Note: the PDK is modified. The flow below ran on IHP SG13G2 with a modified .lib file, in which the cells' delays, pin capacitances and power were randomly rescaled. The results are therefore not those of the original IHP SG13G2. The other PDK files (.lef, .gds, wire RC) are unchanged.

**config.mk**
```make
export PLATFORM = ihp-sg13g2
export DESIGN_NAME = vend_sequencer
export DESIGN_NICKNAME = d
export VERILOG_FILES = /design/src/rtl/vend_sequencer.sv
export SDC_FILE = /design/constraint.sdc
export NUM_CORES = 1
export LEC_CHECK = 0
export BUFFER_PORTS_ARGS = -buffer_cell sg13g2_buf_2
export CAP_MARGIN = 20
export CORE_AREA = 20 20 83 86
export DETAILED_ROUTE_END_ITERATION = 6
export DIE_AREA = 0 0 103 106
export LIB_FILES = /design/modified/sg13g2_stdcell_typ_1p20V_25C.lib
export PLACE_DENSITY = 0.77
export SYNTH_ARGS = -nofsm -noshare
export SYNTH_HDL_FRONTEND = slang
export SYNTH_SLANG_ARGS = --single-unit
```
**constraint.sdc**
```tcl
create_clock -name clk -period 2.23 [get_ports clk]
set_clock_uncertainty 0.2 [all_clocks]
set_input_delay 0.3345 -clock clk [delete_from_list [all_inputs] [get_ports clk]]
set_output_delay 0.3345 -clock clk [all_outputs]
set_load 0.005 [all_outputs]
```
**src/rtl/vend_sequencer.sv**
```systemverilog
// vend_sequencer: coin credit, dispenser handshake, nickel change and refund sequencing
module vend_sequencer #(
  parameter int PRICE        = 3,
  parameter int MAX_CREDIT   = 6,
  parameter int CREDIT_W     = 3,
  parameter int DISP_TIMEOUT = 255
) (
  input  logic                clk,
  input  logic                reset,
  input  logic                coin5,
  input  logic                coin10,
  input  logic                select,
  input  logic                cancel,
  input  logic                disp_ack,
  output logic                disp_req,
  output logic                chg_pulse,
  output logic                coin_reject,
  output logic [CREDIT_W-1:0] credit,
  output logic                busy,
  output logic                fault
);
  localparam int TW = $clog2(DISP_TIMEOUT + 1);
  localparam logic [CREDIT_W-1:0] P  = CREDIT_W'(PRICE);
  localparam logic [CREDIT_W:0]   MX = (CREDIT_W + 1)'(MAX_CREDIT);
  localparam logic [TW-1:0]       TL = TW'(DISP_TIMEOUT - 1);
  typedef enum logic [1:0] {IDLE, VEND, CHANGE} state_t;
  state_t state, state_n;
  logic [CREDIT_W-1:0] credit_n, credit_acc;
  logic [CREDIT_W:0] sum;
  logic [1:0] add;
  logic [TW-1:0] tmr, tmr_n;
  logic ph, ph_n, disp_req_n, chg_n, rej_n, fault_n, accept;
  assign add = {1'b0, coin5} + {coin10, 1'b0};
  assign sum = {1'b0, credit} + {{(CREDIT_W - 1){1'b0}}, add};
  assign accept = state == IDLE && !fault && sum <= MX;
  assign credit_acc = accept ? sum[CREDIT_W-1:0] : credit;
  assign busy = state != IDLE;
  // next-state and registered-output values
  always_comb begin
    state_n = state;
    credit_n = credit;
    tmr_n = tmr;
    ph_n = ph;
    disp_req_n = disp_req;
    chg_n = 1'b0;
    rej_n = add != 2'd0 && !accept;
    fault_n = fault;
    case (state)
      IDLE: begin
        credit_n = credit_acc;
        ph_n = 1'b0;
        if (cancel && credit != '0) state_n = CHANGE;
        else if (select && !fault && credit >= P) begin
          state_n = VEND;
          credit_n = credit_acc - P;
          disp_req_n = 1'b1;
          tmr_n = '0;
        end
      end
      VEND: begin
        if (disp_ack) begin
          disp_req_n = 1'b0;
          state_n = credit != '0 ? CHANGE : IDLE;
        end else if (tmr == TL) begin
          credit_n = credit + P;
          fault_n = 1'b1;
          disp_req_n = 1'b0;
          state_n = CHANGE;
        end else tmr_n = tmr + 1'b1;
      end
      CHANGE: begin
        if (ph) ph_n = 1'b0;
        else if (credit == '0) state_n = IDLE;
        else begin
          chg_n = 1'b1;
          credit_n = credit - 1'b1;
          ph_n = 1'b1;
        end
      end
      default: state_n = IDLE;
    endcase
  end
  // state and output registers
  always_ff @(posedge clk) begin
    if (reset) begin
      state <= IDLE;
      credit <= '0;
      tmr <= '0;
      ph <= 1'b0;
      disp_req <= 1'b0;
      chg_pulse <= 1'b0;
      coin_reject <= 1'b0;
      fault <= 1'b0;
    end else begin
      state <= state_n;
      credit <= credit_n;
      tmr <= tmr_n;
      ph <= ph_n;
      disp_req <= disp_req_n;
      chg_pulse <= chg_n;
      coin_reject <= rej_n;
      fault <= fault_n;
    end
  end
endmodule

```
**ihp-sg13g2_excerpts/config.mk**
```make
# From ihp-sg13g2/config.mk (excerpt)
# A value set with ?= is a default, which the design's own settings replace.
export DONT_USE_CELLS += \
sg13g2_lgcp_1 \
sg13g2_sighold \
sg13g2_slgcp_1 \
sg13g2_dfrbp_2
export MIN_ROUTING_LAYER    ?= Metal2
export MAX_ROUTING_LAYER    ?= Metal5
```
**ihp-sg13g2_excerpts/tech.lef**
```lef
# From ihp-sg13g2/lef/sg13g2_tech.lef (excerpt)
LAYER Metal1
  TYPE ROUTING ;
  DIRECTION HORIZONTAL ;
  PITCH 0.42 ;
  WIDTH 0.16 ;
END Metal1
LAYER Metal2
  TYPE ROUTING ;
  DIRECTION VERTICAL ;
  PITCH 0.48 ;
  WIDTH 0.20 ;
END Metal2
LAYER Metal3
  TYPE ROUTING ;
  DIRECTION HORIZONTAL ;
  PITCH 0.42 ;
  WIDTH 0.20 ;
END Metal3
LAYER Metal4
  TYPE ROUTING ;
  DIRECTION VERTICAL ;
  PITCH 0.48 ;
  WIDTH 0.20 ;
END Metal4
LAYER Metal5
  TYPE ROUTING ;
  DIRECTION HORIZONTAL ;
  PITCH 0.42 ;
  WIDTH 0.20 ;
END Metal5
# From ihp-sg13g2/lef/sg13g2_stdcell.lef (excerpt)
SITE CoreSite
  CLASS CORE ;
  SIZE 0.48 BY 3.78 ;
END CoreSite
```
**ihp-sg13g2_excerpts/setRC.tcl**
```tcl
# From ihp-sg13g2/setRC.tcl (excerpt)
# Resistance in kohm and capacitance in pF, per um of wire. Final timing uses extracted values instead.
set_layer_rc -layer Metal2 -resistance 2.53519E-03 -capacitance 1.69121E-04
set_layer_rc -layer Metal3 -resistance 1.54329E-03 -capacitance 1.82832E-04
set_layer_rc -layer Metal4 -resistance 6.31424E-04 -capacitance 1.66454E-04
set_layer_rc -layer Metal5 -resistance 6.84051E-04 -capacitance 8.57431E-05
set_wire_rc -signal -resistance 2.07259E-03 -capacitance 1.73072E-04
set_wire_rc -clock -resistance 2.48603E-03 -capacitance 1.44812E-04
```
**ihp-sg13g2_excerpts/modified/cells.lib**
```liberty
/* Modified .lib (not the original IHP SG13G2 values) */
/* An excerpt, not the whole library; the values are the modified ones that the flow read. Cells:
   for some kinds of gate, the type with the most instances after synthesis of run 1. It also covers
   part of the worst setup path after synthesis of run 1. Some of that path's arcs have their delay
   table, with only the index points near the path's slews and loads. Where several tables fit an
   arc's edges, the slowest sets its delay; tables that set no delay on this path are left out. The
   other tables are samples, cut to their first index points. Other cells, attributes and tables are
   omitted. */
/* /design/modified/sg13g2_stdcell_typ_1p20V_25C.lib (modified) */
library (sg13g2_stdcell_typ_1p20V_25C) {
  delay_model : table_lookup;
  capacitive_load_unit (1,pf);
  leakage_power_unit : "1pW";
  time_unit : "1ns";
  voltage_unit : "1V";
  input_threshold_pct_fall : 50;
  input_threshold_pct_rise : 50;
  nom_voltage : 1.2;
  output_threshold_pct_fall : 50;
  output_threshold_pct_rise : 50;
  slew_lower_threshold_pct_fall : 20;
  slew_lower_threshold_pct_rise : 20;
  slew_upper_threshold_pct_fall : 80;
  slew_upper_threshold_pct_rise : 80;
  power_lut_template (POWER_7x7ds1) {
    variable_1 : input_transition_time;
    variable_2 : total_output_net_capacitance;
  }
  lu_table_template (TIMING_DELAY_7x7ds1) {
    variable_1 : input_net_transition;
    variable_2 : total_output_net_capacitance;
  }
  power_lut_template (passive_POWER_7x1ds1) {
    variable_1 : input_transition_time;
  }
  cell (sg13g2_a21oi_1) {
    area : 9.072;
    cell_leakage_power : 280.469;
    pin (Y) {
      direction : "output";
      function : "!((A1*A2)+B1)";
      max_capacitance : 0.3;
      internal_power () {
        related_pin : "B1";
        rise_power (POWER_7x7ds1) {
          index_1 ("0.0186, 0.0966");
          index_2 ("0.001, 0.0234, 0.039");
          values ( \
            "0.00429932, 0.00515713, 0.00507799", \
            "0.00418536, 0.00468002, 0.0047721" \
          );
        }
      }
    }
    pin (A1) {
      direction : "input";
      capacitance : 0.00298378;
      rise_capacitance : 0.00295606;
      fall_capacitance : 0.0030115;
    }
    pin (A2) {
      direction : "input";
      capacitance : 0.003019;
      rise_capacitance : 0.00306486;
      fall_capacitance : 0.00297313;
    }
    pin (B1) {
      direction : "input";
      capacitance : 0.00284951;
      rise_capacitance : 0.00291931;
      fall_capacitance : 0.00277971;
    }
  }
  cell (sg13g2_a22oi_1) {
    area : 10.8486;
    pin (Y) {
      direction : "output";
      function : "!((A1*A2)+(B1*B2))";
      max_capacitance : 0.3;
      timing () {
        related_pin : "B1";
        timing_sense : negative_unate;
        timing_type : combinational;
        when : "(A1 * !A2)";
        cell_fall (TIMING_DELAY_7x7ds1) {
          index_1 ("0.174, 0.3294");
          index_2 ("0.001, 0.0234");
          values ( \
            "0.0726746, 0.18122", \
            "0.0917577, 0.227795" \
          );
        }
      }
    }
    pin (A1) {
      direction : "input";
      capacitance : 0.00307257;
      rise_capacitance : 0.00304976;
      fall_capacitance : 0.00309538;
    }
    pin (A2) {
      direction : "input";
      capacitance : 0.00306473;
      rise_capacitance : 0.00311559;
      fall_capacitance : 0.00301389;
    }
    pin (B1) {
      direction : "input";
      capacitance : 0.00300749;
      rise_capacitance : 0.0031433;
      fall_capacitance : 0.00287169;
    }
    pin (B2) {
      direction : "input";
      capacitance : 0.00298524;
      rise_capacitance : 0.003048;
      fall_capacitance : 0.00292248;
    }
  }
  cell (sg13g2_and2_1) {
    area : 9.072;
    cell_leakage_power : 239.441;
    pin (X) {
      direction : "output";
      function : "(A*B)";
      max_capacitance : 0.3;
      timing () {
        related_pin : "A";
        timing_sense : positive_unate;
        timing_type : combinational;
        cell_rise (TIMING_DELAY_7x7ds1) {
          index_1 ("0.0186, 0.0966, 0.174");
          index_2 ("0.001, 0.0234, 0.039");
          values ( \
            "0.0828719, 0.168853, 0.223481", \
            "0.123109, 0.210306, 0.26484", \
            "0.149514, 0.237744, 0.29256" \
          );
        }
      }
    }
    pin (A) {
      direction : "input";
      capacitance : 0.00289852;
      rise_capacitance : 0.00290058;
      fall_capacitance : 0.00289644;
    }
    pin (B) {
      direction : "input";
      capacitance : 0.00289118;
      rise_capacitance : 0.00295203;
      fall_capacitance : 0.00283032;
    }
  }
  cell (sg13g2_buf_2) {
    area : 9.072;
    cell_leakage_power : 277.764;
    pin (X) {
      direction : "output";
      function : "A";
      max_capacitance : 0.6;
    }
    pin (A) {
      direction : "input";
      capacitance : 0.00327407;
      rise_capacitance : 0.00332875;
      fall_capacitance : 0.0032194;
    }
  }
  cell (sg13g2_buf_8) {
    area : 23.5872;
    pin (X) {
      direction : "output";
      function : "A";
      max_capacitance : 2.4;
      timing () {
        related_pin : "A";
        timing_sense : positive_unate;
        timing_type : combinational;
        cell_fall (TIMING_DELAY_7x7ds1) {
          index_1 ("0.0186, 0.0966");
          index_2 ("0.001, 0.1872");
          values ( \
            "0.0586279, 0.119583", \
            "0.0931841, 0.155264" \
          );
        }
      }
    }
    pin (A) {
      direction : "input";
      capacitance : 0.0107072;
      rise_capacitance : 0.0108861;
      fall_capacitance : 0.0105284;
    }
  }
  cell (sg13g2_dfrbpq_1) {
    area : 48.9888;
    cell_leakage_power : 1291.61;
    pin (Q) {
      direction : "output";
      function : "IQ";
      max_capacitance : 0.3;
      timing () {
        related_pin : "CLK";
        timing_sense : non_unate;
        timing_type : rising_edge;
        cell_rise (TIMING_DELAY_7x7ds1) {
          index_1 ("0.0186, 0.0966");
          index_2 ("0.001, 0.0234");
          values ( \
            "0.142244, 0.201616", \
            "0.176434, 0.236329" \
          );
        }
      }
    }
    pin (CLK) {
      direction : "input";
      capacitance : 0.00379446;
      rise_capacitance : 0.00406801;
      fall_capacitance : 0.00347532;
      internal_power () {
        rise_power (passive_POWER_7x1ds1) {
          index_1 ("0.0186, 0.0966, 0.174");
          values ( \
            "0.0167911, 0.016204, 0.0162441" \
          );
        }
      }
    }
    pin (D) {
      direction : "input";
      capacitance : 0.00194488;
      rise_capacitance : 0.00193106;
      fall_capacitance : 0.00195872;
    }
    pin (RESET_B) {
      direction : "input";
      capacitance : 0.00696872;
      rise_capacitance : 0.00698233;
      fall_capacitance : 0.00695738;
    }
    ff (IQ,IQN) {
      clear : "RESET_B'";
      clocked_on : "CLK";
      next_state : "D";
    }
  }
  cell (sg13g2_inv_1) {
    area : 5.4432;
    cell_leakage_power : 95.1348;
    pin (Y) {
      direction : "output";
      function : "!(A)";
      max_capacitance : 0.3;
      timing () {
        related_pin : "A";
        timing_sense : negative_unate;
        timing_type : combinational;
        cell_rise (TIMING_DELAY_7x7ds1) {
          index_1 ("0.0186, 0.0966");
          index_2 ("0.001, 0.0234, 0.039");
          values ( \
            "0.0234438, 0.0967825, 0.146076", \
            "0.0454101, 0.145212, 0.19647" \
          );
        }
      }
    }
    pin (A) {
      direction : "input";
      capacitance : 0.0029248;
      rise_capacitance : 0.00297758;
      fall_capacitance : 0.00287202;
    }
  }
  cell (sg13g2_mux2_1) {
    area : 18.144;
    cell_leakage_power : 509.922;
    pin (X) {
      direction : "output";
      function : "(!S*A0)+(S*A1)";
      max_capacitance : 0.3;
      timing () {
        related_pin : "A0";
        timing_sense : positive_unate;
        timing_type : combinational;
        cell_rise (TIMING_DELAY_7x7ds1) {
          index_1 ("0.0186, 0.0966, 0.174");
          index_2 ("0.001, 0.0234");
          values ( \
            "0.0660981, 0.125182", \
            "0.0958103, 0.155173", \
            "0.116029, 0.176139" \
          );
        }
      }
    }
    pin (A0) {
      direction : "input";
      capacitance : 0.00372594;
      rise_capacitance : 0.00378283;
      fall_capacitance : 0.00366903;
    }
    pin (A1) {
      direction : "input";
      capacitance : 0.00386538;
      rise_capacitance : 0.00392205;
      fall_capacitance : 0.00380871;
    }
    pin (S) {
      direction : "input";
      capacitance : 0.00676742;
      rise_capacitance : 0.00682943;
      fall_capacitance : 0.0067054;
    }
  }
  cell (sg13g2_nand2_1) {
    area : 7.2576;
    cell_leakage_power : 173.053;
    pin (Y) {
      direction : "output";
      function : "!(A*B)";
      max_capacitance : 0.3;
    }
    pin (A) {
      direction : "input";
      capacitance : 0.00334768;
      rise_capacitance : 0.00339606;
      fall_capacitance : 0.0032993;
    }
    pin (B) {
      direction : "input";
      capacitance : 0.00345462;
      rise_capacitance : 0.00359139;
      fall_capacitance : 0.00331783;
    }
  }
  cell (sg13g2_nand2b_1) {
    area : 9.072;
    pin (Y) {
      direction : "output";
      function : "!(!A_N*B)";
      max_capacitance : 0.3;
      timing () {
        related_pin : "B";
        timing_sense : negative_unate;
        timing_type : combinational;
        cell_fall (TIMING_DELAY_7x7ds1) {
          index_1 ("0.0186, 0.0966");
          index_2 ("0.001, 0.0234, 0.039");
          values ( \
            "0.0514833, 0.180208, 0.267188", \
            "0.08319, 0.228434, 0.316672" \
          );
        }
      }
    }
    pin (A_N) {
      direction : "input";
      capacitance : 0.00260093;
      rise_capacitance : 0.00263564;
      fall_capacitance : 0.00256622;
    }
    pin (B) {
      direction : "input";
      capacitance : 0.00350943;
      rise_capacitance : 0.0036467;
      fall_capacitance : 0.00337217;
    }
  }
  cell (sg13g2_nor2_1) {
    area : 7.2576;
    cell_leakage_power : 126.044;
    pin (Y) {
      direction : "output";
      function : "!(A+B)";
      max_capacitance : 0.3;
    }
    pin (A) {
      direction : "input";
      capacitance : 0.00416573;
      rise_capacitance : 0.00412669;
      fall_capacitance : 0.00420478;
    }
    pin (B) {
      direction : "input";
      capacitance : 0.00399911;
      rise_capacitance : 0.00410009;
      fall_capacitance : 0.00389812;
    }
  }
  cell (sg13g2_nor3_1) {
    area : 9.072;
    pin (Y) {
      direction : "output";
      function : "!(A+B+C)";
      max_capacitance : 0.3;
      timing () {
        related_pin : "B";
        timing_sense : negative_unate;
        timing_type : combinational;
        cell_rise (TIMING_DELAY_7x7ds1) {
          index_1 ("0.0186, 0.0966");
          index_2 ("0.001, 0.0234");
          values ( \
            "0.057063, 0.216132", \
            "0.0771863, 0.239115" \
          );
        }
      }
    }
    pin (A) {
      direction : "input";
      capacitance : 0.00412504;
      rise_capacitance : 0.00406908;
      fall_capacitance : 0.00418099;
    }
    pin (B) {
      direction : "input";
      capacitance : 0.0041405;
      rise_capacitance : 0.00412733;
      fall_capacitance : 0.00415368;
    }
    pin (C) {
      direction : "input";
      capacitance : 0.0039713;
      rise_capacitance : 0.00407737;
      fall_capacitance : 0.00386524;
    }
  }
  cell (sg13g2_o21ai_1) {
    area : 9.072;
    cell_leakage_power : 178.562;
    pin (Y) {
      direction : "output";
      function : "!((A1+A2)*B1)";
      max_capacitance : 0.3;
      timing () {
        related_pin : "A1";
        timing_sense : negative_unate;
        timing_type : combinational;
        cell_rise (TIMING_DELAY_7x7ds1) {
          index_1 ("0.0186, 0.0966, 0.174");
          index_2 ("0.001, 0.0234, 0.039");
          values ( \
            "0.0581521, 0.194555, 0.287956", \
            "0.082953, 0.222748, 0.316395", \
            "0.0990791, 0.246876, 0.340865" \
          );
        }
      }
      internal_power () {
        related_pin : "B1";
        rise_power (POWER_7x7ds1) {
          index_1 ("0.0186, 0.0966, 0.174");
          index_2 ("0.001, 0.0234");
          values ( \
            "0.00198506, 0.00258703", \
            "0.00180529, 0.00231037", \
            "0.00197909, 0.00214082" \
          );
        }
      }
    }
    pin (A1) {
      direction : "input";
      capacitance : 0.00300068;
      rise_capacitance : 0.00308312;
      fall_capacitance : 0.00291824;
    }
    pin (A2) {
      direction : "input";
      capacitance : 0.00297313;
      rise_capacitance : 0.00313951;
      fall_capacitance : 0.00280676;
    }
    pin (B1) {
      direction : "input";
      capacitance : 0.00285657;
      rise_capacitance : 0.00293666;
      fall_capacitance : 0.00277648;
    }
  }
  cell (sg13g2_or2_2) {
    area : 10.8864;
    cell_leakage_power : 201.743;
    pin (X) {
      direction : "output";
      function : "(A+B)";
      max_capacitance : 0.6;
      timing () {
        related_pin : "B";
        timing_sense : positive_unate;
        timing_type : combinational;
        cell_fall (TIMING_DELAY_7x7ds1) {
          index_1 ("0.0966, 0.174, 0.3294");
          index_2 ("0.001, 0.0468");
          values ( \
            "0.112905, 0.172794", \
            "0.134151, 0.195116", \
            "0.167099, 0.230641" \
          );
        }
      }
    }
    pin (A) {
      direction : "input";
      capacitance : 0.00235785;
      rise_capacitance : 0.0023466;
      fall_capacitance : 0.00236911;
    }
    pin (B) {
      direction : "input";
      capacitance : 0.00219228;
      rise_capacitance : 0.00224259;
      fall_capacitance : 0.00214197;
    }
  }
  cell (sg13g2_tiehi) {
    area : 7.2576;
    cell_leakage_power : 135.875;
    pin (L_HI) {
      direction : "output";
      function : "1";
    }
  }
  cell (sg13g2_xnor2_1) {
    area : 14.5152;
    cell_leakage_power : 243.459;
    pin (Y) {
      direction : "output";
      function : "!(A^B)";
      max_capacitance : 0.3;
      timing () {
        related_pin : "A";
        timing_sense : non_unate;
        timing_type : combinational;
        cell_rise (TIMING_DELAY_7x7ds1) {
          index_1 ("0.0186, 0.0966");
          index_2 ("0.001, 0.0234");
          values ( \
            "0.0587478, 0.201328", \
            "0.0884928, 0.23607" \
          );
        }
      }
    }
    pin (A) {
      direction : "input";
      capacitance : 0.00736454;
      rise_capacitance : 0.00740802;
      fall_capacitance : 0.00732107;
    }
    pin (B) {
      direction : "input";
      capacitance : 0.00666569;
      rise_capacitance : 0.00669359;
      fall_capacitance : 0.00663778;
    }
  }
}
```
Results with the modified .lib:
The excerpt's cells in the synthesized netlist of run 1
Instances and area: a21oi_1 (number 20, total area 181.4 sq um); o21ai_1 (number 20, total area 181.4 sq um); dfrbpq_1 (number 18, total area 881.8 sq um); nor2_1 (number 17, total area 123.4 sq um); inv_1 (number 10, total area 54.4 sq um); nand2_1 (number 8, total area 58.1 sq um); nor3_1 (number 7, total area 63.5 sq um); and2_1 (number 5, total area 45.4 sq um); xnor2_1 (number 4, total area 58.1 sq um); nand2b_1 (number 4, total area 36.3 sq um); a22oi_1 (number 3, total area 32.5 sq um); buf_2 (number 3, total area 27.2 sq um); buf_8 (number 1, total area 23.6 sq um); mux2_1 (number 1, total area 18.1 sq um); or2_2 (number 1, total area 10.9 sq um); tiehi (number 1, total area 7.3 sq um); types not in the excerpt (14) (number 37, total area 415.5 sq um); all cells (number 160, total area 2218.9 sq um).

Cell delays on the worst setup path before layout of run 1
Ideal clock, no wire load.

Path type: input-to-reg. Input arrival: 0.3345 ns.

Arc by arc: nand2b_1 (pins B -> Y, transitions rise -> fall, input transition 0.0000 ns, fanout 2, output load 0.0075 pF, arc delay 0.0800 ns); nor3_1 (pins B -> Y, transitions fall -> rise, input transition 0.0796 ns, fanout 6, output load 0.0231 pF, arc delay 0.2317 ns); a22oi_1 (pins B1 -> Y, transitions rise -> fall, input transition 0.2557 ns, fanout 3, output load 0.0102 pF, arc delay 0.1330 ns); or2_2 (pins B -> X, transitions fall -> fall, input transition 0.1015 ns, fanout 1, output load 0.0105 pF, arc delay 0.1267 ns); buf_8 (pins A -> X, transitions fall -> fall, input transition 0.0343 ns, fanout 5, output load 0.0184 pF, arc delay 0.0713 ns); o21ai_1 (pins A1 -> Y, transitions fall -> rise, input transition 0.0214 ns, fanout 1, output load 0.0031 pF, arc delay 0.0716 ns); a21oi_1 (pins A2 -> Y, transitions rise -> fall, input transition 0.0612 ns, fanout 1, output load 0.0020 pF, arc delay 0.0573 ns).

Data arrival time: 1.1062 ns. Data required time: 1.9158 ns. Slack: 0.8096 ns.

Results with the modified .lib:
==> results of run 1 <==
## cell usage after synthesis (4+ instances only)
cell and count:
nor4_1 4, and2_1 5, a21oi_1 20, xnor2_1 4, nor2_1 17, nand2_1 8
nand4_1 4, nand3_1 4, o21ai_1 20, dfrbpq_1 18, nor3_1 7, nor2b_1 7
inv_1 10, a21o_1 4, nand2b_1 4
## registers in the layout (all words and copies together), names as in the netlist
| name | flops |
|---|---|
| ph | 1 |
| fault | 1 |
| credit | 3 |
| coin_reject | 1 |
| tmr | 8 |
| state | 2 |
| chg_pulse | 1 |
| disp_req | 1 |
## cell type report
cell class	instances	area (um2)
clock buffer	7	63.5
fill	211	1270
inverter	10	54.4
multi-input combinational	125	1210
sequential	18	882
tie	18	131
timing repair buffer	19	163
## worst max-delay path: stages (launching register included)
cell and delay (ns):
dfrbpq_1 0.24, buf_1 0.17, a21oi_1 0.10, nor3_1 0.27, a22oi_1 0.17, nor3_1 0.16
xnor2_1 0.14, nor2_1 0.05
## path summary, 6_finish.rpt
kind                   from      to  slack [ns]  cells past startpoint
setup reg to reg  credit[1]  tmr[1]        0.61                      7
hold reg to reg      tmr[6]  tmr[6]        0.09                      2
hold / removal       tmr[6]  tmr[6]        0.09                      2
setup / recovery  credit[1]  tmr[1]        0.61                      7
## cells by family (layout without fill, tap and decap cells)
kind of cell    count (synthesis)  count (layout)  synth area share (%)
buf+inv                        16              36                  5.40
flops                          18              18                  39.7
simple gates                   69              69                  28.4
other cells                     1              18                 0.327
mux                             1               1                 0.818
xor+xnor                        7               7                  4.58
compound gates                 48              48                  20.8
## per-layer routing
layer	global-route usage (%)	up-vias	wire, um
Metal1	-	629	-
Metal2	14.8	543	2170
Metal3	8.23	37	1780
Metal4	0.368	2	171
Metal5	0	-	12
## stage by stage
step | instance area [um2] | hold slack [ns]
2_1_floorplan | 2340 | 0.0594
3_3_place_gp | 2440 | 0.0690
3_5_place_dp | 2440 | 0.0758
4_1_cts | 2500 | 0.0913
5_1_grt | 2500 | 0.0912
6_report | 2500 | 0.0941
## report_power, final
group	internal, uW	switching [uW]
Combinational	324	285
Clock	98.6	87.0
Sequential	777	55.9
==> summary.md, run 1 <==
| Metric | Value |
|---|---|
| Status | finished clean |
| Max clock buf depth | 2 |
| Final Max Slew Viols | 0 |
| Pins over their fanout limit | 0 |
| Synthesized area | 2220 um2 |
| Fin nets | 204 |
| Initial antenna violation count | 0 |
| RSZ-0062 raised after global routing | no |
| Area grow syn2layout | 12.8% |
| First-pass DRT Iterations | 4 |
| Final Critical Period | 1.62 ns |
| Worst Path Required | 2.11 ns |
| Most frequent cells in the layout | 21 x buf_2, 20 x a21oi_1, 20 x o21ai_1 |
| Peak supply drop | 4.59 mV |
| CTS tree | built |
| Startpoint Class | flop |
| Main synth FF type | dfrbpq_1 |
| Worst relative slew slack | 86.9% |
| Initial Util | 58.8% |
| Setup violators final | 0 |
| Largest area contributor in the netlist | dfrbpq_1 |
| Util after Layout | 66.3% |
| Final Worst Setup Slack | 0.611 ns |
| Mean Syn Cell Area | 13.9 um2 |
| Top cell type's share of synthesized area | 39.7% |
| CORE AREA | 3770 um2 |
| FMAX | 618 MHz |
| ANT nets after route | 0 |
| Row count | 16 |
| Drt wl/cell | 21.0 um |
| CP Max Fanout | 8 |
| Total Power | 1630 uW |
| Worst-Skew Late Latency | 0.19 ns |
| Total number of vias | 1,211 |
| Ports | 15 |
| Clock Sinks | 18 |
| Main area contributors after synthesis | dfrbpq_1 40%, a21oi_1 8.2%, o21ai_1 8.2% |
| DRC Markers | 0 |
| Layout cell share with drive strength beyond 1 | 12.7% |
| GR Overflow Total | 0 |
| Vias in the first global route | 1,193 |
| Hold Path Class | reg2reg |
| Via/cell ratio | 6.15 |
| Most common cell after layout, fill and taps aside | buf_2 |
| Worst Tran Pin Value | 0.329 ns |
| Worst slack, placed | 0.638 ns |
| CP arrival | 1.50 ns |
| Tap cells | 0 |
| H-Tree Level Count | 2 |
| Post-CTS Hold Buffers | 0 |
| CTS buffer count | 5 |
| Die area | 10,900 um2 |
| Yosys warns | 1 |
| Port Buf Inserts | 14 |
| Max-Cap Viols | 0 |
| Diode count | 0 |
| Sequential area share after synthesis | 39.7% |
| Post-CTS setup buffer count | 0 |
| Kind of critical path | reg2reg |
| GRT Total Usage | 5.59% |
| Period utilization | 72.6% |
| Number of DRC markers in iteration 0 | 58 |
| Leak | 0.192 uW |
| Die height | 106 um |
| CTS resizes | 0 |
| Chip width | 103 um |
| Final Wtd Congestion | 0.478 |
| Largest net degree at the start of global routing | 9 |
| Dpl cells | 190 |
| HPWL after detailed placement | 3.31 mm |
| Mapped Cells | 160 |
| Final hold vios | 0 |
| Synth cell types | 30 |
| Clock slew at reported path FFs | 0.07 ns |
| Post-Route Setup TNS | 0 ns |
| CTS root buffer | buf_2 |
| First-pass GRT wire length | 6.81 mm |
| Pwr Density | 650 nW/um2 |
| Drt total wl | 4.14 mm |
| Final non-filler cell total | 197 |
| Crit end category | flop |
| Synth Register Bits | 18 |
No activity file was read; power rests on OpenSTA's default activity.
==> run 2: changes to the inputs <==
- CORE_AREA: 20 20 83 86 -> 20 20 86 89
- DIE_AREA: 0 0 103 106 -> 0 0 106 109
- PLACE_DENSITY: 0.77 -> 0.74
- clock period: 2.23 -> 1.3 ns (I/O delays scaled with it)
Results with the modified .lib:
==> run 2 against run 1 <==
The flow now finishes with violations (negative setup slack). Sequential power increased by 70%. Maximum frequency rose by 21%. Sequential cell count stayed put. Core utilization up 1.5 points. Sequential share of layout area fell by 4.0 points. First-iteration DRC count grew 62%. Highest routed layer is now Metal4. Largest power group unchanged. Global-route usage grew 0.35 points. Power is 91% higher. Register-to-register slack got worse by 0.65 ns.
==> summary.md, run 2 (synthesized netlist as in run 1, its figures left out) <==
| Metric | Value |
|---|---|
| Post-route cell area | 2870 um2 (+15%) |
| Bufs and invs on worst path | 0 (-1) |
| Sequential power share | 45.6% (-5.6 points) |
| CP Max Fanout | 5 (-3) |
| First-pass GRT wire length | 7.66 mm (+12%) |
| Initial antenna violation count | 0 (unchanged) |
| Drt total wl | 4.66 mm (+13%) |
| HPWL after detailed placement | 3.62 mm (+9.4%) |
| Initial Util | 52.5% (-6.3 points) |
| RSZ-0062 raised after global routing | yes |
| Worst r2r dst | tmr[4] |
| CTS buffer count | 5 (unchanged) |
| Number of DRC markers in iteration 0 | 94 (+62%) |
| Final Wtd Congestion | 0.474 (-0.94%) |
| Biggest regs | tmr (8), credit (3), state (2) |
| Worst Path Required | 1.18 ns (-0.93 ns) |
| ANT nets after route | 0 (unchanged) |
| Status | finished with violations |
| Final hold vios | 0 (unchanged) |
| Period utilization | 103% (+30 points) |
| DRC Markers | 0 (unchanged) |
| Die height | 109 um (+2.8%) |
| R2R cell count | 6 (-1) |
| Crit end category | flop |
| Worst-Skew Late Latency | 0.20 ns (about the same) |
| Max-Cap Viols | 0 (unchanged) |
| Pwr Density | 1080 nW/um2 (+67%) |
| Max stage delay on crit path | 0.20 ns (-0.07 ns) |
| Crit path max-delay cell type | nand4_1 |
| CORE AREA | 4230 um2 (+12%) |
| Post-Route Setup TNS | -0.106 ns (-0.106 ns) |
| Clk network pwr share | 12.3% (+0.9 points) |
| Number of flip-flops in the largest register | 8 (unchanged) |
| FMAX | 749 MHz (+21%) |
| Crit path max-delay family | simple AND/OR/NAND/NOR gates |
| Leak | 0.211 uW (+10%) |
| Startpoint Class | flop |
| Row count | 17 (+1) |
| Failing checks | negative setup slack |
| Chip width | 106 um (+2.9%) |
| GRT Total Usage | 5.94% (+0.35 points) |
| Total number of vias | 1,375 (+14%) |
| GR Overflow Total | 0 (unchanged) |
| Most frequent cells in the layout | 36 x buf_1, 24 x buf_2, 20 x o21ai_1 |
| Largest net degree at the start of global routing | 9 (unchanged) |
| WHS Endpoint | coin_reject |
| Net switching power | 825 uW (+93%) |
| Worst Tran Pin Value | 0.205 ns (-0.125 ns) |
| Hold Path Cell Cnt | 4 (+2) |
| Hold Path Class | in2reg |
| Layout cell share with drive strength beyond 1 | 20.9% (+8.2 points) |
| Peak supply drop | 10.7 mV (+130%) |
| Reg2reg setup slack | -0.04 ns (-0.65 ns) |
| Diode count | 0 (unchanged) |
| Worst relative slew slack | 91.8% (+5.0 points) |
| Die area | 11,600 um2 (+5.8%) |
| Clock Sinks | 18 (unchanged) |
| Final Max Slew Viols | 0 (unchanged) |
| CTS tree | built |
| First-pass DRT Iterations | 4 (unchanged) |
| Cell breakdown of the critical path | and3_2, nand4_1, a22oi_1, or2_2, o21ai_1, a21oi_1 |
| Max clock buf depth | 2 (unchanged) |
| Switching portion of total power | 26.5% (+0.28 points) |
| Fin nets | 240 (+18%) |
| H-Tree Level Count | 2 (unchanged) |
| Ports | 15 (unchanged) |
| Hold Crit Start | coin5 |
| Area grow syn2layout | 29.3% |
| CTS root buffer | buf_2 |
| Area after DPL | 2690 um2 (+10%) |
| Storage cell area | 894 um2 (+1.4%) |
| Kind of critical path | reg2reg |
| Tap cells | 0 (unchanged) |
| Hold Slack | 0.0859 ns (-0.00827 ns) |
| Total Power | 3110 uW (+91%) |
| Via/cell ratio | 5.88 (-4.4%) |
| Most common cell after layout, fill and taps aside | buf_1 |
| Final Critical Period | 1.34 ns (-0.284 ns) |
| FF-to-FF Start | tmr[3] |
| CP arrival | 1.21 ns (-0.29 ns) |
| Clock slew at reported path FFs | 0.06 ns (about the same) |
| Combinational power share | 42.1% (+4.7 points) |
| Port Buf Inserts | 14 (unchanged) |
| Vias in the first global route | 1,317 (+10%) |
| Pins over their fanout limit | 0 (unchanged) |
| Area of the multi-input gates | 1260 um2 (+4.5%) |
| Fill count | 221 (+4.7%) |
| Drt wl/cell | 19.9 um (-5.1%) |
| Internal | 2280 uW (+90%) |
| Largest Register | tmr |
| Setup violators final | 5 (+5) |
| Final Worst Setup Slack | -0.0355 ns (-0.646 ns) |
## run 2: changes by cell type in the layout (fill, tap and decap cells not counted), sizes merged
cell / before / now
buf: 26 / 62
dlygate4sd3: 0 / 1
## run 2: metrics by stage
stage | utilization (%) | setup slack, ns | cells
floorplan | - | -0.0290 | 177
global placement | 63.8 | -0.0166 | 221
detailed placement | 63.8 | -0.0651 | 221
CTS | 66.5 | -0.0313 | 231
global route | 67.9 | -0.143 | 234
finish | 67.9 | -0.0355 | 234
## run 2: cell type report
cell class	instances	area share, %
Clock buffer	8	2.85
Multi-Input combinational cell	125	44.1
Inverter	10	1.90
Timing Repair Buffer	55	15.4
Sequential cell	18	31.2
Tie cell	18	4.55
## run 2: worst reg2reg max path, stage delays in order (launching register included)
cell and delay, ns:
dfrbpq_2 0.18, and3_2 0.19, nand4_1 0.20, a22oi_1 0.18
or2_2 0.14, o21ai_1 0.06, a21oi_1 0.07
## run 2: repair_timing
action | in CTS | in global routing
setup buffers | 1 | 3
setup endpoints to repair | 9 | 14
gates resized for setup | 3 | 8
hold buffers | 1 | 0
endpoints found under the hold margin | 1 | 0
pin swaps | 9 | 4
## run 2: worst max-delay path by stage
stage	slack, ns	start	depth (start not counted)	to
after global placement	-0.02	coin10	8	credit[0]
after floorplan	-0.03	state[1]	6	credit[1]
final	-0.04	tmr[3]	6	tmr[4]
after CTS	-0.03	tmr[3]	6	tmr[4]
after detailed placement	-0.07	coin10	7	credit[1]
after global routing	-0.14	tmr[3]	7	tmr[5]
## run 2: power by group through the flow
| stage | sequential, uW | combinational (uW) | clock [uW] |
|---|---|---|---|
| final | 1420 | 1310 | 382 |
| after global routing | 1420 | 1410 | 414 |
| after CTS | 1410 | 1270 | 388 |
| after detailed placement | 1430 | 1230 | 0 |
| after global placement | 1420 | 1190 | 0 |
| after floorplan | 1420 | 885 | 0 |
## run 2: layer usage
layer,part of all wire (%),wire (um),global-route usage [%],vias to the layer above
Metal1,-,-,-,704
Metal2,51,2350,15.2,612
Metal3,42,1950,9.15,59
Metal4,7.7,359,0.0817,0
Metal5,0,0,0,-
